===== src/rtl/pcs_synchronizer.sv =====
// Code-group synchronization FSM for a 1000BASE-X style PCS receive path.
// Registers the incoming group, then tracks comma alignment and bad-group history.
module pcs_synchronizer #(
    parameter logic [9:0] COMMA_NEG = 10'b0011111010,
    parameter logic [9:0] COMMA_POS = 10'b1100000101
) (
    input  logic       sync_clk,
    input  logic       mr_main_reset,
    input  logic [9:0] rx_code_group,
    input  logic       existence,
    output logic [9:0] code_group,
    output logic       sync_status,
    output logic       rx_even,
    output logic [3:0] sync_state
);

    typedef enum logic [3:0] {
        StLossOfSync     = 4'd0,
        StCommaDetect1   = 4'd1,
        StAcquireSync1   = 4'd2,
        StCommaDetect2   = 4'd3,
        StAcquireSync2   = 4'd4,
        StCommaDetect3   = 4'd5,
        StSyncAcquired1  = 4'd6,
        StSyncAcquired2  = 4'd7,
        StSyncAcquired2a = 4'd8,
        StSyncAcquired3  = 4'd9,
        StSyncAcquired3a = 4'd10,
        StSyncAcquired4  = 4'd11,
        StSyncAcquired4a = 4'd12
    } state_e;

    state_e     state_q, state_d;
    logic [1:0] good_cgs_q, good_cgs_d;

    logic comma, aligned_comma, cgbad, data;
    logic next_comma_detect, next_sync_acquired;

    assign comma         = (code_group == COMMA_NEG) || (code_group == COMMA_POS);
    assign aligned_comma = comma && !rx_even;
    assign cgbad         = !existence || (comma && rx_even);
    assign data          = existence && !comma;

    always_comb begin
        state_d    = state_q;
        good_cgs_d = good_cgs_q;
        case (state_q)
            StLossOfSync:   if (comma) state_d = StCommaDetect1;
            StCommaDetect1: state_d = data ? StAcquireSync1 : StLossOfSync;
            StCommaDetect2: state_d = data ? StAcquireSync2 : StLossOfSync;
            StCommaDetect3: state_d = data ? StSyncAcquired1 : StLossOfSync;
            StAcquireSync1: begin
                if (cgbad) state_d = StLossOfSync;
                else if (aligned_comma) state_d = StCommaDetect2;
            end
            StAcquireSync2: begin
                if (cgbad) state_d = StLossOfSync;
                else if (aligned_comma) state_d = StCommaDetect3;
            end
            StSyncAcquired1: if (cgbad) state_d = StSyncAcquired2;
            StSyncAcquired2: begin
                if (cgbad) begin
                    good_cgs_d = 2'd0;
                    state_d    = StSyncAcquired3;
                end else begin
                    good_cgs_d = 2'd1;
                    state_d    = StSyncAcquired2a;
                end
            end
            StSyncAcquired3: begin
                if (cgbad) begin
                    good_cgs_d = 2'd0;
                    state_d    = StSyncAcquired4;
                end else begin
                    good_cgs_d = 2'd1;
                    state_d    = StSyncAcquired3a;
                end
            end
            StSyncAcquired4: begin
                if (cgbad) begin
                    state_d = StLossOfSync;
                end else begin
                    good_cgs_d = 2'd1;
                    state_d    = StSyncAcquired4a;
                end
            end
            StSyncAcquired2a: begin
                if (cgbad) state_d = StSyncAcquired3;
                else if (good_cgs_q == 2'd3) state_d = StSyncAcquired1;
                else good_cgs_d = good_cgs_q + 2'd1;
            end
            StSyncAcquired3a: begin
                if (cgbad) state_d = StSyncAcquired4;
                else if (good_cgs_q == 2'd3) state_d = StSyncAcquired2;
                else good_cgs_d = good_cgs_q + 2'd1;
            end
            StSyncAcquired4a: begin
                if (cgbad) state_d = StLossOfSync;
                else if (good_cgs_q == 2'd3) state_d = StSyncAcquired3;
                else good_cgs_d = good_cgs_q + 2'd1;
            end
            default: state_d = StLossOfSync;
        endcase
    end

    // rx_even and sync_status are registered from the next state so they line up with it
    assign next_comma_detect  = (state_d == StCommaDetect1) || (state_d == StCommaDetect2) ||
                                (state_d == StCommaDetect3);
    assign next_sync_acquired = (state_d == StSyncAcquired1)  || (state_d == StSyncAcquired2)  ||
                                (state_d == StSyncAcquired2a) || (state_d == StSyncAcquired3)  ||
                                (state_d == StSyncAcquired3a) || (state_d == StSyncAcquired4)  ||
                                (state_d == StSyncAcquired4a);

    always_ff @(posedge sync_clk or negedge mr_main_reset) begin
        if (!mr_main_reset) begin
            state_q     <= StLossOfSync;
            good_cgs_q  <= 2'd0;
            code_group  <= 10'd0;
            rx_even     <= 1'b0;
            sync_status <= 1'b0;
        end else begin
            state_q     <= state_d;
            good_cgs_q  <= good_cgs_d;
            code_group  <= rx_code_group;
            rx_even     <= next_comma_detect ? 1'b1 : ~rx_even;
            sync_status <= next_sync_acquired;
        end
    end

    assign sync_state = state_q;

endmodule


===== config.mk =====
export PLATFORM = asap7
export DESIGN_NAME = pcs_synchronizer
export DESIGN_NICKNAME = d
export VERILOG_FILES = /design/src/rtl/pcs_synchronizer.sv
export SDC_FILE = /design/constraint.sdc
export NUM_CORES = 1
export LEC_CHECK = 0
export ABC_CLOCK_PERIOD_IN_PS = 250
export BUFFER_PORTS_ARGS = -buffer_cell BUFx2_ASAP7_75t_R
export CELL_PAD_IN_SITES_DETAIL_PLACEMENT = 0
export CELL_PAD_IN_SITES_GLOBAL_PLACEMENT = 1
export CORE_ASPECT_RATIO = 1.25
export CORE_MARGIN = 1.5
export CORE_UTILIZATION = 40
export CORNER = BC
export DETAILED_ROUTE_END_ITERATION = 8
export GPL_ROUTABILITY_DRIVEN = 1
export MAX_ROUTING_LAYER = M5
export PLACE_DENSITY = 0.86
export SKIP_LAST_GASP = 1
export SLEW_MARGIN = 20
export SYNTH_ARGS = -nofsm -noshare
export SYNTH_HDL_FRONTEND = slang
export SYNTH_SLANG_ARGS = --single-unit
export TNS_END_PERCENT = 1

===== constraint.sdc =====
# times in ps, capacitances in fF
create_clock -name sync_clk -period 250 [get_ports sync_clk]
set_input_delay 75 -clock sync_clk [delete_from_list [all_inputs] [get_ports sync_clk]]
set_output_delay 75 -clock sync_clk [all_outputs]
set_load 5 [all_outputs]

==> run metrics <==
die area 85.8 sq um; cell count after synthesis 111; Period minus WS final 241 ps; vias in the first global route 1,191; reg2reg setup slack 26 ps; Seq/Total Area, Yosys 43.7%; Ports 29; Area Growth Syn to Fin 29.4%; row cnt 25; maximum vdd drop 4290 uV; fin cells 209; Max-slew headroom 81.3%; post-DP HPWL 267 um; height of the die 9.99 um; width of the die 8.59 um; post-CTS setup buffer count 0; fin crit share 96.3%; GPL Wtd Cong 0.563; Reg clk slew, reported paths 23 ps; CTS max path bufs 2; final wirelength 329 um; Worst setup EP type output pin; Clock Sinks 18; DRT antenna net count 0; post-synth top area share 43.7%; WP data arrival 166 ps; Mapped Area 15.6 sq um; Synth async-reset ratio 100%; CP max FO 9; GRT Overall Usage 6.11%; Final setup viols 0; final hold viol count 0; IO buf count 28; setup TNS 0 ps; DRC 0; ANT cells 0; wire per inst 1.57 um; share of layout cells above drive strength 1 31.4%; Synth area leader DFFASRHQNx1; cts bufs inserted 3; worst skew pair latency 33 ps; skew final 2.76 ps; hold_buf cts 0; largest net degree at the start of global routing 19; Tightest Pin Transition 59.9 ps; Max Transition Viols Final 0; worst hold path class input pin to register; violation count after the first detailed-route iteration 28; routed vias 1,262; core area 37.5 sq um; maxcap violations 0; Crit Path Category register to output pin; leakage power 10.1 nW; unrepaired setup endpoints after global routing no; CP required 175 ps; Placed Area 19.8 sq um; Initial Utilization 41.6%; post-synthesis cell type count 29; filler cell count 214; Placed Instances 205; syn_area_per_cell 0.141 sq um; ys flop type DFFASRHQNx1; Resized Gates After CTS 0; run status completed; H-tree levels 1; 1st-pass router iterations 3; Worst Setup Start Kind register; first-pass GRT wire length 534 um; gr ovfl total 0; CTS root buf BUFx2; Final #Nets 173; pwr dens 8830 nW/um^2; Seq cells post-synth 18; fmax 4.16 GHz; Ys Warns 1; ranking of synthesized cells by area DFFASRHQNx1, INVx1, AND5x1; post-route cell area 20.2 sq um; CTS tree built; drt via density 6.04
==> path summary, 6_finish.rpt <==
| check | startpoint | endpoint | depth (start not counted) |
|---|---|---|---|
| hold / removal | rx_code_group[7] | code_group[7] | 1 |
| setup / recovery | sync_state[0] | sync_state[0] | 2 |
| min in group asynchronous | mr_main_reset | good_cgs_q[0] | 1 |
| hold reg to reg | rx_even | rx_even | 1 |
| max in group asynchronous | mr_main_reset | code_group[2] | 1 |
| setup reg to reg | rx_even | sync_status | 7 |
==> stage by stage <==
| stage | setup slack, ps | total power, mW | util (%) | hold WS, ps |
|---|---|---|---|---|
| 2_1_floorplan | 4.40 | 0.100 | - | 55.7 |
| 3_3_place_gp | 31.4 | 0.112 | 52.8 | 57.0 |
| 3_5_place_dp | 28.8 | 0.113 | 52.8 | 57.5 |
| 4_1_cts | 11.7 | 0.179 | 53.8 | 37.6 |
| 5_1_grt | 4.54 | 0.184 | 53.8 | 36.1 |
| 6_report | 9.35 | 0.178 | 53.8 | 38.1 |
==> per-layer routing <==
layer / routed length (um) / GRT usage [%] / up-vias
M6: 0 / - / 0
M1: - / - / 477
M3: 164 / 10.1 / 96
M5: 4 / 0.915 / 0
M7: 0 / - / -
M4: 47 / 2.78 / 9
M2: 113 / 8.98 / 680
==> worst max-delay path: stages, from the launching register on <==
cell         delay (ps)
DFFASRHQNx1          67
INVx1                36
BUFx2                27
==> report_power, final <==
group,leakage [nW],switching [mW],internal [mW],total [mW]
combinational,7.81,0.0190,0.00990,0.0289
clock,0.283,0.0338,0.0342,0.0680
sequential,2.03,0.00292,0.0785,0.0815
total,10.1,0.0557,0.123,0.178
==> sequential cells by signal (all words and copies together) (netlist names) <==
register and flops:
sync_status 1, good_cgs_q 2, code_group 10, sync_state 4, rx_even 1
==> cell usage in the layout (no fill, tap or decap), drive strengths merged, types with 3 or more instances in the layout <==
cell	instances
AO32	4
NOR2	4
INV	21
AO221	3
AOI21	4
AND4	5
AO21	4
NAND2	6
BUF	35
TIEHI	18
OR3	6
AND2	4
AND3	3
AND5	6
DFFASRHQN	18
==> cells by family after synthesis <==
| family | count (synthesis) | share of synthesized area (%) |
|---|---|---|
| other | 1 | 0.280 |
| AND/OR/NAND/NOR | 40 | 26.2 |
| AO/OA/AOI/OAI | 26 | 20.8 |
| buffers and inverters | 25 | 7.94 |
| XOR/XNOR | 1 | 1.03 |
| flip-flops | 18 | 43.7 |
==> synth_stat cells, drive strengths merged (3+ instances only) <==
library cell	number
INV	21
DFFASRHQN	18
AND5	6
NAND2	6
OR3	6
AND4	5
AND2	4
AO21	4
AO32	4
AOI21	4
BUF	4
NOR2	4
AND3	3
AO221	3
==> cell type report <==
cell class                      count  area (sq um)  share of cell area (%)
Timing Repair Buffer               31          2.30                    11.4
Tap cell                           50          1.46                    7.22
Tie cell                           18         0.787                    3.90
Inverter                           21         0.933                    4.62
Sequential cell                    18          6.82                    33.8
Clock buffer                        4         0.394                    1.95
Multi-Input combinational cell     67          7.51                    37.2
No activity file was read; power rests on OpenSTA's default activity.
